File: config.mk
export PLATFORM = asap7
export DESIGN_NAME = ebr_sh_seq_flat
export DESIGN_NICKNAME = d
export VERILOG_FILES = /design/src/rtl/opm_seq_pkg.sv /design/src/rtl/ebr_sh_seq_if.sv /design/src/rtl/opm_cen_div.sv /design/src/rtl/ebr_sh_seq.sv /design/src/flat_wrapper.sv
export SDC_FILE = /design/constraint.sdc
export NUM_CORES = 1
export LEC_CHECK = 0
export BUFFER_PORTS_ARGS = -buffer_cell BUFx3_ASAP7_75t_R
export CORE_UTILIZATION = 55
export CORNER = TC
export DETAILED_ROUTE_END_ITERATION = 10
export HOLD_SLACK_MARGIN = 5.0
export MAX_ROUTING_LAYER = M5
export PLACE_DENSITY = 0.8
export SLEW_MARGIN = 40
export SYNTH_ARGS = -nofsm -noshare
export SYNTH_HDL_FRONTEND = slang
export SYNTH_SLANG_ARGS = --single-unit
export TNS_END_PERCENT = 100
File: constraint.sdc
# times in ps, capacitances in fF
create_clock -name clk -period 320 [get_ports clk]
set_clock_uncertainty 10 [all_clocks]
set_input_delay 64 -clock clk [delete_from_list [all_inputs] [get_ports clk]]
set_output_delay 64 -clock clk [all_outputs]
set_load 5 [all_outputs]
File: src/rtl/opm_seq_pkg.sv
// Shared types and defaults for the OPM delay-line sequencer and its delay-line instances.
package opm_seq_pkg;

  // Defaults shared with the EBR delay-line instances driven by the sequencer.
  localparam int unsigned DefStages = 32;
  localparam int unsigned DefDiv    = 4;

  typedef enum logic [1:0] {
    StWipe,
    StIdle,
    StRun
  } seq_state_e;

  // Bits needed to hold 0..n-1, never less than one.
  function automatic int unsigned clog2(input int unsigned n);
    int unsigned r;
    r = 0;
    for (int unsigned i = 0; i < 32; i++) begin
      if ((64'd1 << i) < 64'(n)) r = i + 1;
    end
    return (r == 0) ? 1 : r;
  endfunction

endpackage

File: src/rtl/ebr_sh_seq_if.sv
// Control bundle between the sequencer (master) and its requester/delay lines (slave).
interface ebr_sh_seq_if
  import opm_seq_pkg::*;
#(
  parameter int unsigned STAGES = DefStages
) ();

  localparam int unsigned SlotW = clog2(STAGES);

  logic             run;
  logic             wipe_req;
  logic             cen;
  logic             sh_rst;
  logic [SlotW-1:0] slot;
  logic             sync;
  logic             busy;

  modport master (
    input  run,
    input  wipe_req,
    output cen,
    output sh_rst,
    output slot,
    output sync,
    output busy
  );

  modport slave (
    output run,
    output wipe_req,
    input  cen,
    input  sh_rst,
    input  slot,
    input  sync,
    input  busy
  );

endinterface

File: src/rtl/opm_cen_div.sv
// Prescaler: one-clock registered tick every DIV enabled clocks, restartable by clr_i.
module opm_cen_div
  import opm_seq_pkg::*;
#(
  parameter int unsigned DIV = DefDiv
) (
  input  logic clk,
  input  logic rst,
  input  logic clr_i,
  input  logic en_i,
  output logic tick_o,
  // Value tick_o will take after the next edge; lets the parent align other outputs.
  output logic tick_nxt_o
);

  localparam int unsigned CntW = clog2(DIV);
  localparam logic [CntW-1:0] CntLast = CntW'(DIV - 1);

  logic [CntW-1:0] cnt_q, cnt_d;
  logic            tick_q, tick_d;

  // Count enabled clocks, wrapping at DIV-1; clear or disable parks the count at zero.
  always_comb begin
    cnt_d  = cnt_q;
    tick_d = 1'b0;
    if (clr_i || !en_i) begin
      cnt_d = '0;
    end else begin
      tick_d = (cnt_q == CntLast);
      cnt_d  = (cnt_q == CntLast) ? '0 : cnt_q + 1'b1;
    end
  end

  // Counter and tick registers with synchronous reset.
  always_ff @(posedge clk) begin
    if (rst) begin
      cnt_q  <= '0;
      tick_q <= 1'b0;
    end else begin
      cnt_q  <= cnt_d;
      tick_q <= tick_d;
    end
  end

  assign tick_o     = tick_q;
  assign tick_nxt_o = tick_d;

endmodule

File: src/rtl/ebr_sh_seq.sv
// Slot sequencer and wipe controller for slot-multiplexed EBR delay lines.
module ebr_sh_seq
  import opm_seq_pkg::*;
#(
  parameter int unsigned STAGES      = DefStages,
  parameter int unsigned DIV         = DefDiv,
  parameter int unsigned WIPE_PASSES = 1
) (
  input logic         clk,
  input logic         rst,
  ebr_sh_seq_if.master bus
);

  localparam int unsigned SlotW     = clog2(STAGES);
  localparam int unsigned WipeTotal = STAGES * WIPE_PASSES;
  localparam int unsigned WcntW     = clog2(WipeTotal);
  localparam logic [SlotW-1:0] SlotLast = SlotW'(STAGES - 1);
  localparam logic [WcntW-1:0] WcntLast = WcntW'(WipeTotal - 1);

  seq_state_e       state_q, state_d;
  logic [SlotW-1:0] slot_q, slot_d;
  logic [WcntW-1:0] wcnt_q, wcnt_d;
  logic             pend_q, pend_d;
  logic             sh_rst_q, sh_rst_d;
  logic             busy_q, busy_d;
  logic             sync_q, sync_d;

  logic cen;
  logic cen_nxt;
  logic enter;
  logic div_en;
  logic frame_end;
  logic wipe_done;

  // A pending or same-cycle wipe request both count at the frame-end decision.
  assign frame_end = cen && (slot_q == SlotLast);
  assign wipe_done = cen && (wcnt_q == WcntLast);

  // Entering WIPE or RUN restarts divider, slot and wipe counters.
  assign enter  = (state_d != state_q) && (state_d != StIdle);
  assign div_en = (state_d != StIdle) && !enter;

  opm_cen_div #(
    .DIV (DIV)
  ) u_cen_div (
    .clk        (clk),
    .rst        (rst),
    .clr_i      (enter),
    .en_i       (div_en),
    .tick_o     (cen),
    .tick_nxt_o (cen_nxt)
  );

  // State register.
  always_ff @(posedge clk) begin
    if (rst) state_q <= StWipe;
    else     state_q <= state_d;
  end

  // Next-state: all decisions except IDLE exits are taken on a cen pulse.
  always_comb begin
    state_d = state_q;
    unique case (state_q)
      StWipe: begin
        if (wipe_done) state_d = bus.run ? StRun : StIdle;
      end
      StIdle: begin
        if (bus.wipe_req)  state_d = StWipe;
        else if (bus.run)  state_d = StRun;
      end
      StRun: begin
        if (frame_end) begin
          if (pend_q || bus.wipe_req) state_d = StWipe;
          else if (!bus.run)          state_d = StIdle;
        end
      end
      default: state_d = StWipe;
    endcase
  end

  // Output and counter next values; everything leaving the block is registered.
  always_comb begin
    slot_d = slot_q;
    if (enter || (state_d == StIdle)) slot_d = '0;
    else if (cen)                     slot_d = (slot_q == SlotLast) ? '0 : slot_q + 1'b1;

    wcnt_d = wcnt_q;
    if (enter || (state_d != StWipe)) wcnt_d = '0;
    else if (cen)                     wcnt_d = wcnt_q + 1'b1;

    // Requests only latch while RUN continues; WIPE ignores them.
    pend_d = 1'b0;
    if ((state_q == StRun) && (state_d == StRun)) pend_d = pend_q || bus.wipe_req;

    sh_rst_d = (state_d == StWipe);
    busy_d   = (state_d == StWipe);
    sync_d   = cen_nxt && (state_d == StRun) && (slot_d == '0);
  end

  // Counter, pending flag and output registers.
  always_ff @(posedge clk) begin
    if (rst) begin
      slot_q   <= '0;
      wcnt_q   <= '0;
      pend_q   <= 1'b0;
      sh_rst_q <= 1'b1;
      busy_q   <= 1'b1;
      sync_q   <= 1'b0;
    end else begin
      slot_q   <= slot_d;
      wcnt_q   <= wcnt_d;
      pend_q   <= pend_d;
      sh_rst_q <= sh_rst_d;
      busy_q   <= busy_d;
      sync_q   <= sync_d;
    end
  end

  assign bus.cen    = cen;
  assign bus.sh_rst = sh_rst_q;
  assign bus.slot   = slot_q;
  assign bus.sync   = sync_q;
  assign bus.busy   = busy_q;

endmodule
File: src/flat_wrapper.sv
// flat-port wrapper written by rule: the top's interface ports become plain ports
module ebr_sh_seq_flat import opm_seq_pkg::*;
#(
  parameter int unsigned STAGES      = DefStages,
  parameter int unsigned DIV         = DefDiv,
  parameter int unsigned WIPE_PASSES = 1
)
  (clk, rst, bus_run, bus_wipe_req, bus_cen, bus_sh_rst, bus_slot, bus_sync, bus_busy);
  ebr_sh_seq_if #(.STAGES(STAGES)) bus_i ();
  input logic clk;
  input logic rst;
  input wire logic [$bits(bus_i.run)-1:0] bus_run;
  input wire logic [$bits(bus_i.wipe_req)-1:0] bus_wipe_req;
  output wire logic [$bits(bus_i.cen)-1:0] bus_cen;
  output wire logic [$bits(bus_i.sh_rst)-1:0] bus_sh_rst;
  output wire logic [$bits(bus_i.slot)-1:0] bus_slot;
  output wire logic [$bits(bus_i.sync)-1:0] bus_sync;
  output wire logic [$bits(bus_i.busy)-1:0] bus_busy;
  assign bus_i.run = bus_run;
  assign bus_i.wipe_req = bus_wipe_req;
  assign bus_cen = bus_i.cen;
  assign bus_sh_rst = bus_i.sh_rst;
  assign bus_slot = bus_i.slot;
  assign bus_sync = bus_i.sync;
  assign bus_busy = bus_i.busy;
  ebr_sh_seq #(.STAGES(STAGES), .DIV(DIV), .WIPE_PASSES(WIPE_PASSES)) u_core (.clk(clk), .rst(rst), .bus(bus_i));
endmodule
* Word-level counts from Yosys, hierarchy flattened *
Cells that the tools add are included.

storage, ports and cells
  latch bits = 0
  ROM bits = 0
  bits in writable memories = 0
  logic and storage cells = 53
  output and inout port bits = 9
  register bits = 18
  memories kept = 0

operators by class
  reduce and logical (&&, ||, !) cells = 20
  shift operators = 0
  mux-type cells = 12
  divide/modulo/power cells = 0
  $mul = 0
  add/subtract/negate cells = 3
  bitwise operators = 1
  equality and inequality tests = 9
  magnitude comparators = 0

operators by type and width
  kind                                                                     count
  5-bit two-way mux                                                        3
  2-bit two-way mux                                                        7
  5-bit by 1-bit adder with 5-bit output, second input constant            2
  5-bit == test, second input constant                                     2
  1-bit logical AND                                                        7
  2-bit == test, second input constant                                     3
  2-bit one-hot mux with 3 select lines                                    1
  5-bit zero test                                                          1
  2-bit by 1-bit == test with 1-bit output, second input constant          2
  2-bit zero test                                                          2
  1-bit logical OR                                                         4
  2-bit OR reduction                                                       2
  3-bit OR reduction                                                       1
  2-bit by 1-bit adder with 2-bit output, second input constant            1
  1-bit zero test                                                          2
  2-bit by 1-bit inequality test with 1-bit output, second input constant  1
  2-bit inequality test                                                    1
  2-bit nonzero test                                                       1
  1-bit two-way mux                                                        1
  1-bit NOT                                                                1

* Depth between registers and ports, before layout *
Gate-level depths: netlist (run 1).

  depth after elaboration = 13
  mapped depth = 6
  gate-level depth less buffers = 5

* Cells and area by module *
A second synthesis (run 1) with hierarchy kept.

unflattened totals
  cell total of the unflattened synthesis = 101
  area total of the unflattened synthesis = 13.122 sq um

by module, submodules not included
  module       cells each  area each (sq um)  instances  sequential area each (sq um)
  ebr_sh_seq   89          11.431             1          4.374
  opm_cen_div  12          1.691              1          0.875

* Least setup slack after synthesis (run 1) *
Ideal clock, no wire load.

  path kind = reg-to-reg
  start = reg u_core.u_cen_div.tick_q, in the netlist u_core.u_cen_div.tick_o
  end = reg u_core.sync_q, in the netlist u_core.bus.sync
  path slack = 47.1 ps
  buffers on the path = 1
  arrival time = 242.5 ps
  stages on the path, launching flop included = 7
  path through = DFFHQNx1 -> BUFx6f -> OR5x1 -> OR5x1 -> NAND2x1 -> AO21x1 -> AND4x2

on the way
  longest elaborated chain between the ends = 12
  elaborated cells on any way between the ends = 21

RTL lines
  what                                                                                       line                                RTL
  start, declared                                                                            opm_cen_div.sv:20                   logic tick_q, tick_d;
  start signal, assigned                                                                     opm_cen_div.sv:41                   tick_q <= tick_d;
  1-bit logical AND (on tied branches)                                                       ebr_sh_seq.sv:36, ebr_sh_seq.sv:37
  2-bit two-way mux (on tied branches)                                                       ebr_sh_seq.sv:72, ebr_sh_seq.sv:65
  2-bit one-hot mux with 3 select lines                                                      ebr_sh_seq.sv:63                    unique case (state_q)
  2-bit inequality test or 2-bit by 1-bit inequality test with 1-bit output (tied branches)  ebr_sh_seq.sv:40, ebr_sh_seq.sv:41
  1-bit logical AND                                                                          ebr_sh_seq.sv:40                    assign enter = (state_d != state_q) && (state_d != StIdle);
  1-bit zero test                                                                            ebr_sh_seq.sv:41                    assign div_en = (state_d != StIdle) && !enter;
  1-bit logical AND                                                                          ebr_sh_seq.sv:41
  1-bit zero test                                                                            opm_cen_div.sv:26                   if (clr_i || !en_i) begin
  1-bit logical OR                                                                           opm_cen_div.sv:26
  1-bit two-way mux                                                                          opm_cen_div.sv:26
  1-bit logical AND                                                                          ebr_sh_seq.sv:97                    sync_d = cen_nxt && (state_d == StRun) && (slot_d == '0);
  1-bit logical AND (*)                                                                      ebr_sh_seq.sv:97
  end signal, assigned                                                                       ebr_sh_seq.sv:115                   sync_q <= sync_d;
  end, declared                                                                              ebr_sh_seq.sv:26                    logic sync_q, sync_d;

Every way passes the cells marked *; elsewhere a longest branch is shown, timed or not.
A chain may end at the register's enable or synchronous reset.

* Worst setup path after layout (run 1) *
  start = reg u_core.slot_q[0], in the netlist u_core.bus.slot[0]
  end = reg u_core.sync_q, in the netlist u_core.bus.sync

on the way
  longest elaborated chain between the ends = 13
  elaborated cells on any way between the ends = 22

RTL lines
  what                                                                                       line                                RTL
  start, declared                                                                            ebr_sh_seq.sv:21                    logic [SlotW-1:0] slot_q, slot_d;
  start signal, assigned                                                                     ebr_sh_seq.sv:110                   slot_q <= slot_d;
  5-bit == test                                                                              ebr_sh_seq.sv:36, ebr_sh_seq.sv:85
  1-bit logical AND                                                                          ebr_sh_seq.sv:36                    assign frame_end = cen && (slot_q == SlotLast);
  2-bit two-way mux                                                                          ebr_sh_seq.sv:72                    if (frame_end) begin
  2-bit one-hot mux with 3 select lines                                                      ebr_sh_seq.sv:63
  2-bit inequality test or 2-bit by 1-bit inequality test with 1-bit output (tied branches)  ebr_sh_seq.sv:40, ebr_sh_seq.sv:41
  1-bit logical AND                                                                          ebr_sh_seq.sv:40
  1-bit zero test                                                                            ebr_sh_seq.sv:41
  1-bit logical AND                                                                          ebr_sh_seq.sv:41
  1-bit zero test                                                                            opm_cen_div.sv:26
  1-bit logical OR                                                                           opm_cen_div.sv:26
  1-bit two-way mux                                                                          opm_cen_div.sv:26
  1-bit logical AND                                                                          ebr_sh_seq.sv:97
  1-bit logical AND (*)                                                                      ebr_sh_seq.sv:97

Marks and branches as above.

==> impl_metrics.py, run 1 <==
metrics = {
    "setup_path": {
        "cp_common_cell": "OR5x1",
        "path_cells": "OR5x1, OR5x1, NAND2x1, AO21x1, AND4x2",
        "crit_fanout": 6,
        "critical_path_buf_inv_count": 0,
        "end_kind": "flip-flop",
        "critPathKind": "flip-flop to flip-flop",
        "max_stage_delay_ps": 73,
        "crit_arrival_ps": 304,
        "start_kind": "flip-flop",
        "required_ps": 345,
        "slowest_stage": "DFFHQNx1",
        "cp_top_family": "simple AND/OR/NAND/NOR gates",
    },
    "synth": {
        "yosys.area.top_type": "DFFHQNx1",
        "postSynthCellCount": 94,
        "synth_nets": 98,
        "ys_top_cells_by_area": "DFFHQNx1 43%, INVx1 6.5%, AND2x2 5.8%, AND3x1 5.8%, XOR2x2 5.3%",
        "yosysWarnings": 1,
        "synthDistinctLibCells": 23,
        "mappedNetlistArea_um2": 12.1,
        "synth-seq-cells": 18,
        "yosysSeqAreaShare_pct": 43.2,
        "syn_avg_cell_area_um2": 0.129,
        "synth_top_area_share_pct": 43.2,
    },
    "power_and_ir_drop": {
        "pwr-share-clk_pct": 32.0,
        "leakage_nw": 14.0,
        "p_sw_mw": 0.0266,
        "intPower_mw": 0.0877,
        "powerDensity_mw_per_mm2": 7940,
        "combPwrFrac_pct": 7.8,
        "irDropWorstVdd_mv": 4.02,
        "switching_share_pct": 23.3,
        "p_seq_share_pct": 60.2,
    },
    "final_layout": {
        "fin_cells": 143,
        "fin_nets": 114,
        "antenna_cells": 0,
        "drive_gt1_share_pct": 36.7,
        "syn2layout_area_growth_pct": 18.5,
    },
    "die": {
        "coreArea_um2": 21.3,
        "rows": 17,
        "dieArea_um2": 44.9,
        "die_w_um": 6.70,
        "ioPinCount": 13,
        "start_util_pct": 57.0,
        "dieHeight_um": 6.70,
    },
    "sta": {
        "finalHoldViolations": 0,
        "layout_min_cycle_time_ps": 279,
        "worst_pin_slew_ps": 51.5,
        "max_freq_mhz": 3590,
        "relSlewSlack_pct": 83.9,
        "tns_ps": 0,
        "setup_ws_ps": 41.2,
        "slew_viol_final": 0,
        "grt_setup_unrepaired": "false",
        "fin_crit_sh_pct": 87.1,
        "finalSetupViolCount": 0,
    },
    "place": {
        "port_buffers": 12,
        "place_congestion": 0.533,
        "dpl_worst_slack_ps": 43.1,
        "dp.cells": 139,
        "dp_hpwl_um": 140,
    },
    "detailed_routing": {
        "drt_iter0_drc": 20,
        "drc": 0,
        "viasPerCell": 5.39,
        "firstDrtPassIters": 2,
        "route.vias.total": 771,
        "ant_nets": 0,
        "wire_per_inst_um": 1.24,
        "routed_wirelength_um": 178,
    },
    "global_route": {
        "grt_max_degree": 11,
        "grt_pass1_wl_um": 303,
        "grt_usage_pct": 7.03,
        "grt_pass1_vias": 758,
        "overflow": 0,
    },
    "clock_network": {
        "clockBufferDepth": 2,
        "cts_buffers": 3,
        "root_buffer": "BUFx2",
        "cts.sinks": 18,
        "cts_resized": 0,
        "hold_buffers": 0,
        "cts_tree": "built",
        "cts_setup_buffers": 0,
        "cts_htree_levels": 1,
        "clk_latency_ps": 46,
        "path_clk_slew_ps": 32,
    },
    "worst_hold_path": {
        "hp-class": "input port to flip-flop",
    },
    "run_status": {
        "status": "completed",
    },
    "flow_run": {
        "drv_cap": 0,
    },
}
## layout by cell type, fill, tap and decap left out
master	synthesis	routed
OAI21x1	3	3
AND5x1	1	1
XOR2x2	4	4
OR3x1	4	4
BUFx3	0	13
BUFx2	1	3
OA211x2	2	2
OA21x2	1	1
AND2x2	8	8
OR5x2	1	1
OA31x2	1	1
NAND2x1	6	6
XNOR2x2	2	2
OR4x1	1	1
OR5x1	2	2
AND4x2	2	2
OR2x2	2	2
AND3x1	8	8
NOR2x1	2	2
INVx1	18	18
AOI21x1	2	2
BUFx4f	0	1
AO21x1	4	4
DFFHQNx1	18	18
## worst register-to-register path: stages (launching register included)
cell	delay, ps
DFFHQNx1	73
OR5x1	61
OR5x1	56
NAND2x1	17
AO21x1	17
AND4x2	34
## registers in the layout, summed over array words and instances, names as in the netlist
| register | cells |
|---|---|
| u_core.bus.slot | 5 |
| u_core.wcnt_q | 5 |
| u_core.state_q | 2 |
| u_core.u_cen_div.cnt_q | 2 |
| u_core.bus.sh_rst | 1 |
| u_core.bus.sync | 1 |
| u_core.pend_q | 1 |
| u_core.u_cen_div.tick_o | 1 |
## cell type report
| cell class | instances | area, um2 |
|---|---|---|
| Fill cell | 118 | 6.93 |
| Multi-Input combinational cell | 56 | 5.89 |
| Sequential cell | 18 | 5.25 |
| Timing Repair Buffer | 13 | 1.14 |
| Tap cell | 34 | 0.991 |
| Inverter | 18 | 0.787 |
| Clock buffer | 4 | 0.335 |
## metrics by stage
step	util [%]	hold slack [ps]	total power, mW	area [um2]
after CTS	67.5	13.3	0.115	14.4
after detailed placement	65.9	56.0	0.0806	14.1
final	67.5	13.7	0.114	14.4
after global routing	67.5	10.6	0.117	14.4
after floorplan	-	51.2	0.0784	12.1
after global placement	65.9	54.8	0.0805	14.1
## power by group through the flow
stage / clock network, mW / logic [mW] / registers [mW]
6_report: 0.0366 / 0.00890 / 0.0688
5_1_grt: 0.0393 / 0.00921 / 0.0688
4_1_cts: 0.0371 / 0.00890 / 0.0688
3_5_place_dp: 0 / 0.00887 / 0.0718
3_3_place_gp: 0 / 0.00880 / 0.0717
2_1_floorplan: 0 / 0.00683 / 0.0716
## kinds of logic (layout without fill, tap and decap cells)
kind of cell	count (synthesis)	after routing	synth area share [%]
simple gates	37	37	28.3
buf+inv	20	35	8.28
flops	18	18	43.2
compound gates	13	13	12.2
xor+xnor	6	6	7.92
## cell usage after synthesis
cell       n
AND2x2     8
AND3x1     8
AND4x2     2
AND5x1     1
AO21x1     4
AOI21x1    2
BUFx2      1
BUFx6f     1
DFFHQNx1  18
INVx1     18
NAND2x1    6
NOR2x1     2
OA211x2    2
OA21x2     1
OA31x2     1
OAI21x1    3
OR2x2      2
OR3x1      4
OR4x1      1
OR5x1      2
OR5x2      1
XNOR2x2    2
XOR2x2     4
## metal layers
| layer | GRT usage (%) | part of all wire (%) | wire length, um |
|---|---|---|---|
| M2 | 11.5 | 40 | 71 |
| M3 | 10.0 | 47 | 84 |
| M4 | 2.92 | 6.7 | 12 |
| M5 | 2.09 | 5.1 | 9 |
| M6 | - | 0 | 0 |
| M7 | - | 0 | 0 |
## worst paths after layout
path / to / start / slack, ps / depth (start not counted)
min: u_core.state_q[0]$_SDFF_PP0_ / rst / 14 / 2
max reg2reg: u_core.bus.sync$_SDFF_PP0_ / u_core.bus.slot[0]$_SDFF_PP0_ / 41 / 5
max: u_core.bus.sync$_SDFF_PP0_ / u_core.bus.slot[0]$_SDFF_PP0_ / 41 / 5
min reg2reg: u_core.wcnt_q[3]$_SDFFE_PP0P_ / u_core.wcnt_q[3]$_SDFFE_PP0P_ / 55 / 2
(Power assumes the default switching activity.)
==> run 2, diff against run 1 <==
- MAX_ROUTING_LAYER: M5 -> unset
==> impl_metrics.py, run 2 (synthesis results as in run 1) <==
metrics = {
    "run_status": {
        "status": "completed",
    },
    "power_and_ir_drop": {
        "leakage_nw": 14.0,
        "finalPower_mw": 0.114,
        "powerDensity_mw_per_mm2": 7940,
        "irDropWorstVdd_mv": 4.03,
    },
    "clock_network": {
        "clk_latency_ps": 46,
        "clockBufferDepth": 2,
        "root_buffer": "BUFx2",
        "cts_tree": "built",
        "cts_htree_levels": 1,
        "path_clk_slew_ps": 32,
        "cts_setup_buffers": 0,
        "cts_buffers": 3,
        "cts.sinks": 18,
        "cts_resized": 0,
        "hold_buffers": 0,
    },
    "final_layout": {
        "fin_cells": 143,
        "stdcell_area_um2": 14.4,
        "nFillCells": 118,
        "antenna_cells": 0,
        "final_cell_mix": "18 x INVx1, 18 x DFFHQNx1, 13 x BUFx3",
        "drive_gt1_share_pct": 36.7,
        "fin_nets": 114,
        "syn2layout_area_growth_pct": 18.5,
    },
    "setup_path": {
        "end_kind": "flip-flop",
        "start_kind": "flip-flop",
        "cp_common_cell": "OR5x1",
        "required_ps": 345,
        "slowest_stage": "DFFHQNx1",
        "max_stage_delay_ps": 73,
        "path_cells": "OR5x1, OR5x1, NAND2x1, AO21x1, AND4x2",
        "reg2regPathDepth": 5,
        "critPathKind": "flip-flop to flip-flop",
        "crit_fanout": 6,
        "r2r_slack_ps": 41,
        "crit_arrival_ps": 303,
    },
    "place": {
        "place_congestion": 0.476,
        "dpl_cell_area_um2": 14.1,
        "port_buffers": 12,
        "dp_hpwl_um": 140,
        "dp.cells": 139,
    },
    "sta": {
        "finalSetupViolCount": 0,
        "layout_min_cycle_time_ps": 279,
        "tns_ps": 0,
        "slew_viol_final": 0,
        "worst_pin_slew_ps": 51.4,
        "grt_setup_unrepaired": "false",
        "finalHoldViolations": 0,
        "relSlewSlack_pct": 83.9,
        "max_freq_mhz": 3590,
        "fin_crit_sh_pct": 87.1,
    },
    "detailed_routing": {
        "firstDrtPassIters": 2,
        "routed_wirelength_um": 178,
        "wire_per_inst_um": 1.24,
        "ant_nets": 0,
        "route.vias.total": 777,
        "viasPerCell": 5.43,
        "drt_iter0_drc": 20,
        "drc": 0,
    },
    "global_route": {
        "overflow": 0,
        "grt_usage_pct": 5.37,
        "grt_pass1_vias": 758,
        "grt_pass1_wl_um": 303,
        "grt_max_degree": 11,
    },
    "die": {
        "dieHeight_um": 6.70,
        "dieArea_um2": 44.9,
        "start_util_pct": 57.0,
        "ioPinCount": 13,
        "coreArea_um2": 21.3,
        "rows": 17,
        "die_w_um": 6.70,
    },
    "flow_run": {
        "drv_cap": 0,
    },
    "worst_hold_path": {
        "hp-class": "input port to flip-flop",
        "worstHoldPathCells": 2,
    },
}
run 2: worst paths after layout:
check | from | to
min reg2reg | u_core.wcnt_q[3]$_SDFFE_PP0P_ | u_core.wcnt_q[3]$_SDFFE_PP0P_
min | rst | u_core.state_q[0]$_SDFF_PP0_
max reg2reg | u_core.bus.slot[0]$_SDFF_PP0_ | u_core.bus.sync$_SDFF_PP0_
max | u_core.bus.slot[0]$_SDFF_PP0_ | u_core.bus.sync$_SDFF_PP0_
run 2: worst max-delay path, delay by kind of cell, from the launching register on:
kind               cells  cell delay (ps)
and+or+nand+nor        4              167
DFF                    1               73
AOI/OAI and AO/OA      1               17
run 2: report_power, final:
| part | internal [mW] | switching [mW] |
|---|---|---|
| Combinational | 0.00481 | 0.00410 |
| Clock | 0.0154 | 0.0212 |
| Sequential | 0.0675 | 0.00124 |
run 2: through the flow:
stage                     hold slack (ps)  setup slack [ps]  utilization [%]
final                                13.8              41.3             67.5
after global routing                 10.6              34.8             67.5
after global placement               54.8              46.4             65.9
after detailed placement             56.0              43.1             65.9
after floorplan                      51.2              47.1                -
after CTS                            13.3              42.0             67.5
run 2: routing by layer:
metal  vias up  wire length (um)  GRT usage, %
M1         337                 -             -
M3          35                86          10.2
M6           0                 0             0
M5           0                 7          1.89
M7           -                 0             0
M2         393                69          11.2
M4          12                15          3.30
run 2: area by class of cell:
class	instances	area, um2	area share [%]
Tap cell	34	0.991	6.89
Timing Repair Buffer	13	1.14	7.90
Clock buffer	4	0.335	2.33
Multi-Input combinational cell	56	5.89	40.9
Sequential cell	18	5.25	36.5
Inverter	18	0.787	5.47
==> run 3, diff against run 2 <==
- CORE_UTILIZATION: 55 -> 56
- PLACE_DENSITY: 0.8 -> 0.81
- SYNTH_HIERARCHICAL: unset -> 1
- SYNTH_MINIMUM_KEEP_SIZE: unset -> 0
==> impl_metrics.py, run 3 <==
metrics = {
    "clock_network": {
        "hold_buffers": 0,
        "cts_tree": "built",
        "cts_htree_levels": 1,
        "clockBufferDepth": 2,
        "cts_resized": 0,
        "cts_setup_buffers": 0,
        "clk_latency_ps": 45,
        "root_buffer": "BUFx2",
        "path_clk_slew_ps": 31,
        "cts.sinks": 18,
        "cts_buffers": 3,
    },
    "synth": {
        "ys_top_cells_by_area": "DFFHQNx1 40%, AND4x2 6.2%, AO21x1 5.3%, INVx1 5.3%, XNOR2x2 4.9%",
        "yosysSeqAreaShare_pct": 40.0,
        "synth_nets": 105,
        "yosysWarnings": 34,
        "synth-seq-cells": 18,
        "ys_top_cells_by_count": "18 x DFFHQNx1, 16 x INVx1, 8 x AO21x1, 7 x AND4x2",
        "synth_top_flop_cell": "DFFHQNx1",
        "yosys.area.top_type": "DFFHQNx1",
        "syn_avg_cell_area_um2": 0.130,
        "async_flop_share_pct": 0,
        "yosysMostFrequentCell": "DFFHQNx1",
        "postSynthCellCount": 101,
        "synth_top_area_share_pct": 40.0,
        "mappedNetlistArea_um2": 13.1,
        "synthDistinctLibCells": 28,
    },
    "run_status": {
        "status": "completed",
    },
    "final_layout": {
        "fin_cells": 155,
        "fin_nets": 126,
        "final_cell_mix": "18 x BUFx3, 18 x DFFHQNx1, 15 x INVx1",
        "syn2layout_area_growth_pct": 20.9,
        "nFillCells": 123,
        "antenna_cells": 0,
        "utilization_pct": 71.9,
        "drive_gt1_share_pct": 39.7,
    },
    "sta": {
        "worst_pin_slew_ps": 68.0,
        "grt_setup_unrepaired": "false",
        "slew_viol_final": 0,
        "layout_min_cycle_time_ps": 308,
        "whs_ps": 15.5,
        "fin_crit_sh_pct": 96.2,
        "max_freq_mhz": 3250,
        "relSlewSlack_pct": 78.8,
        "finalSetupViolCount": 0,
        "finalHoldViolations": 0,
    },
    "die": {
        "dieHeight_um": 6.84,
        "die_w_um": 6.84,
        "coreArea_um2": 22.1,
        "rows": 17,
        "start_util_pct": 59.5,
        "dieArea_um2": 46.8,
        "ioPinCount": 13,
    },
    "place": {
        "place_congestion": 0.490,
        "port_buffers": 12,
        "dp.cells": 151,
        "dp_hpwl_um": 173,
    },
    "detailed_routing": {
        "drc": 0,
        "firstDrtPassIters": 2,
        "route.vias.total": 961,
        "ant_nets": 0,
        "viasPerCell": 6.20,
        "wire_per_inst_um": 1.37,
        "drt_iter0_drc": 15,
        "routed_wirelength_um": 212,
    },
    "setup_path": {
        "max_stage_delay_ps": 58,
        "cp_top_family": "simple AND/OR/NAND/NOR gates",
        "slowest_stage": "DFFHQNx1",
        "critical_path_buf_inv_count": 1,
        "critPathKind": "flip-flop to flip-flop",
        "start_kind": "flip-flop",
        "crit_fanout": 6,
        "cp_common_cell": "AND3x1",
        "path_cells": "OR4x1, OR3x2, OR5x1, AND3x1, AND3x1, AND3x1, INVx1, AO221x1, AOI21x1",
        "crit_arrival_ps": 345,
        "required_ps": 357,
        "end_kind": "flip-flop",
    },
    "power_and_ir_drop": {
        "leakage_nw": 16.1,
        "powerDensity_mw_per_mm2": 7190,
        "irDropWorstVdd_mv": 2.55,
    },
    "flow_run": {
        "drv_cap": 0,
    },
    "global_route": {
        "grt_pass1_vias": 885,
        "grt_usage_pct": 5.89,
        "overflow": 0,
        "grt_max_degree": 11,
        "grt_pass1_wl_um": 367,
    },
    "worst_hold_path": {
        "hp-class": "input port to flip-flop",
    },
}
==> run 3: cell types whose count changed after synthesis, moves of 3 or more <==
cell / change
AO21x1: +4
AND4x2: +5
AND3x2: +3
XOR2x2: -3
AND3x1: -3
AND2x2: -5
==> run 3: cells by family (layout without fill, tap and decap cells) <==
| family | Yosys count | after routing | synth area share [%] |
|---|---|---|---|
| AOI/OAI and AO/OA | 18 | 18 | 14.9 |
| xor gates and xnor gates | 6 | 6 | 7.44 |
| buffers and inverters | 19 | 39 | 7.44 |
| DFF | 18 | 18 | 40.0 |
| and+or+nand+nor | 40 | 40 | 30.2 |
==> run 3: through the flow <==
stage / TNS (ps) / cell area [um2] / power [mW] / worst slack (ps)
final: 0 / 15.9 / 0.114 / 12.0
after global routing: 0 / 15.9 / 0.117 / 6.66
after CTS: 0 / 15.9 / 0.115 / 13.2
after detailed placement: 0 / 15.5 / 0.0809 / 9.70
after global placement: 0 / 15.5 / 0.0807 / 13.8
after floorplan: -5.88 / 13.2 / 0.0784 / -5.88
==> run 3: cell type report <==
cell class	count	area [um2]	share of cell area, %
sequential	18	5.25	33.1
timing repair buffer	18	1.57	9.93
tap	34	0.991	6.25
multi-input combinational	64	6.91	43.6
clock buffer	4	0.335	2.11
inverter	17	0.802	5.06
==> run 3: path summary, 6_finish.rpt <==
path / startpoint / endpoint / slack, ps / cells after the start
worst max-delay path: u_core/bus.slot[3]$_SDFF_PP0_ / u_core/bus.sync$_SDFF_PP0_ / 12 / 9
worst min-delay path: rst / u_core/state_q[0]$_SDFF_PP0_ / 16 / 2
worst max register to register: u_core/bus.slot[3]$_SDFF_PP0_ / u_core/bus.sync$_SDFF_PP0_ / 12 / 9
worst min register to register: u_core/wcnt_q[4]$_SDFFE_PP0P_ / u_core/wcnt_q[4]$_SDFFE_PP0P_ / 56 / 2
==> run 3: report_power, final <==
group	internal, mW	total (mW)	switching, mW	leakage (nW)
combinational	0.00454	0.00918	0.00463	11.8
clock	0.0154	0.0361	0.0207	0.341
sequential	0.0675	0.0688	0.00125	3.95
==> run 3: layer usage <==
layer	routed length [um]	track usage, %
M6	0	0
M4	14	1.72
M3	112	12.6
M2	81	11.8
M5	4	2.36
M7	0	0
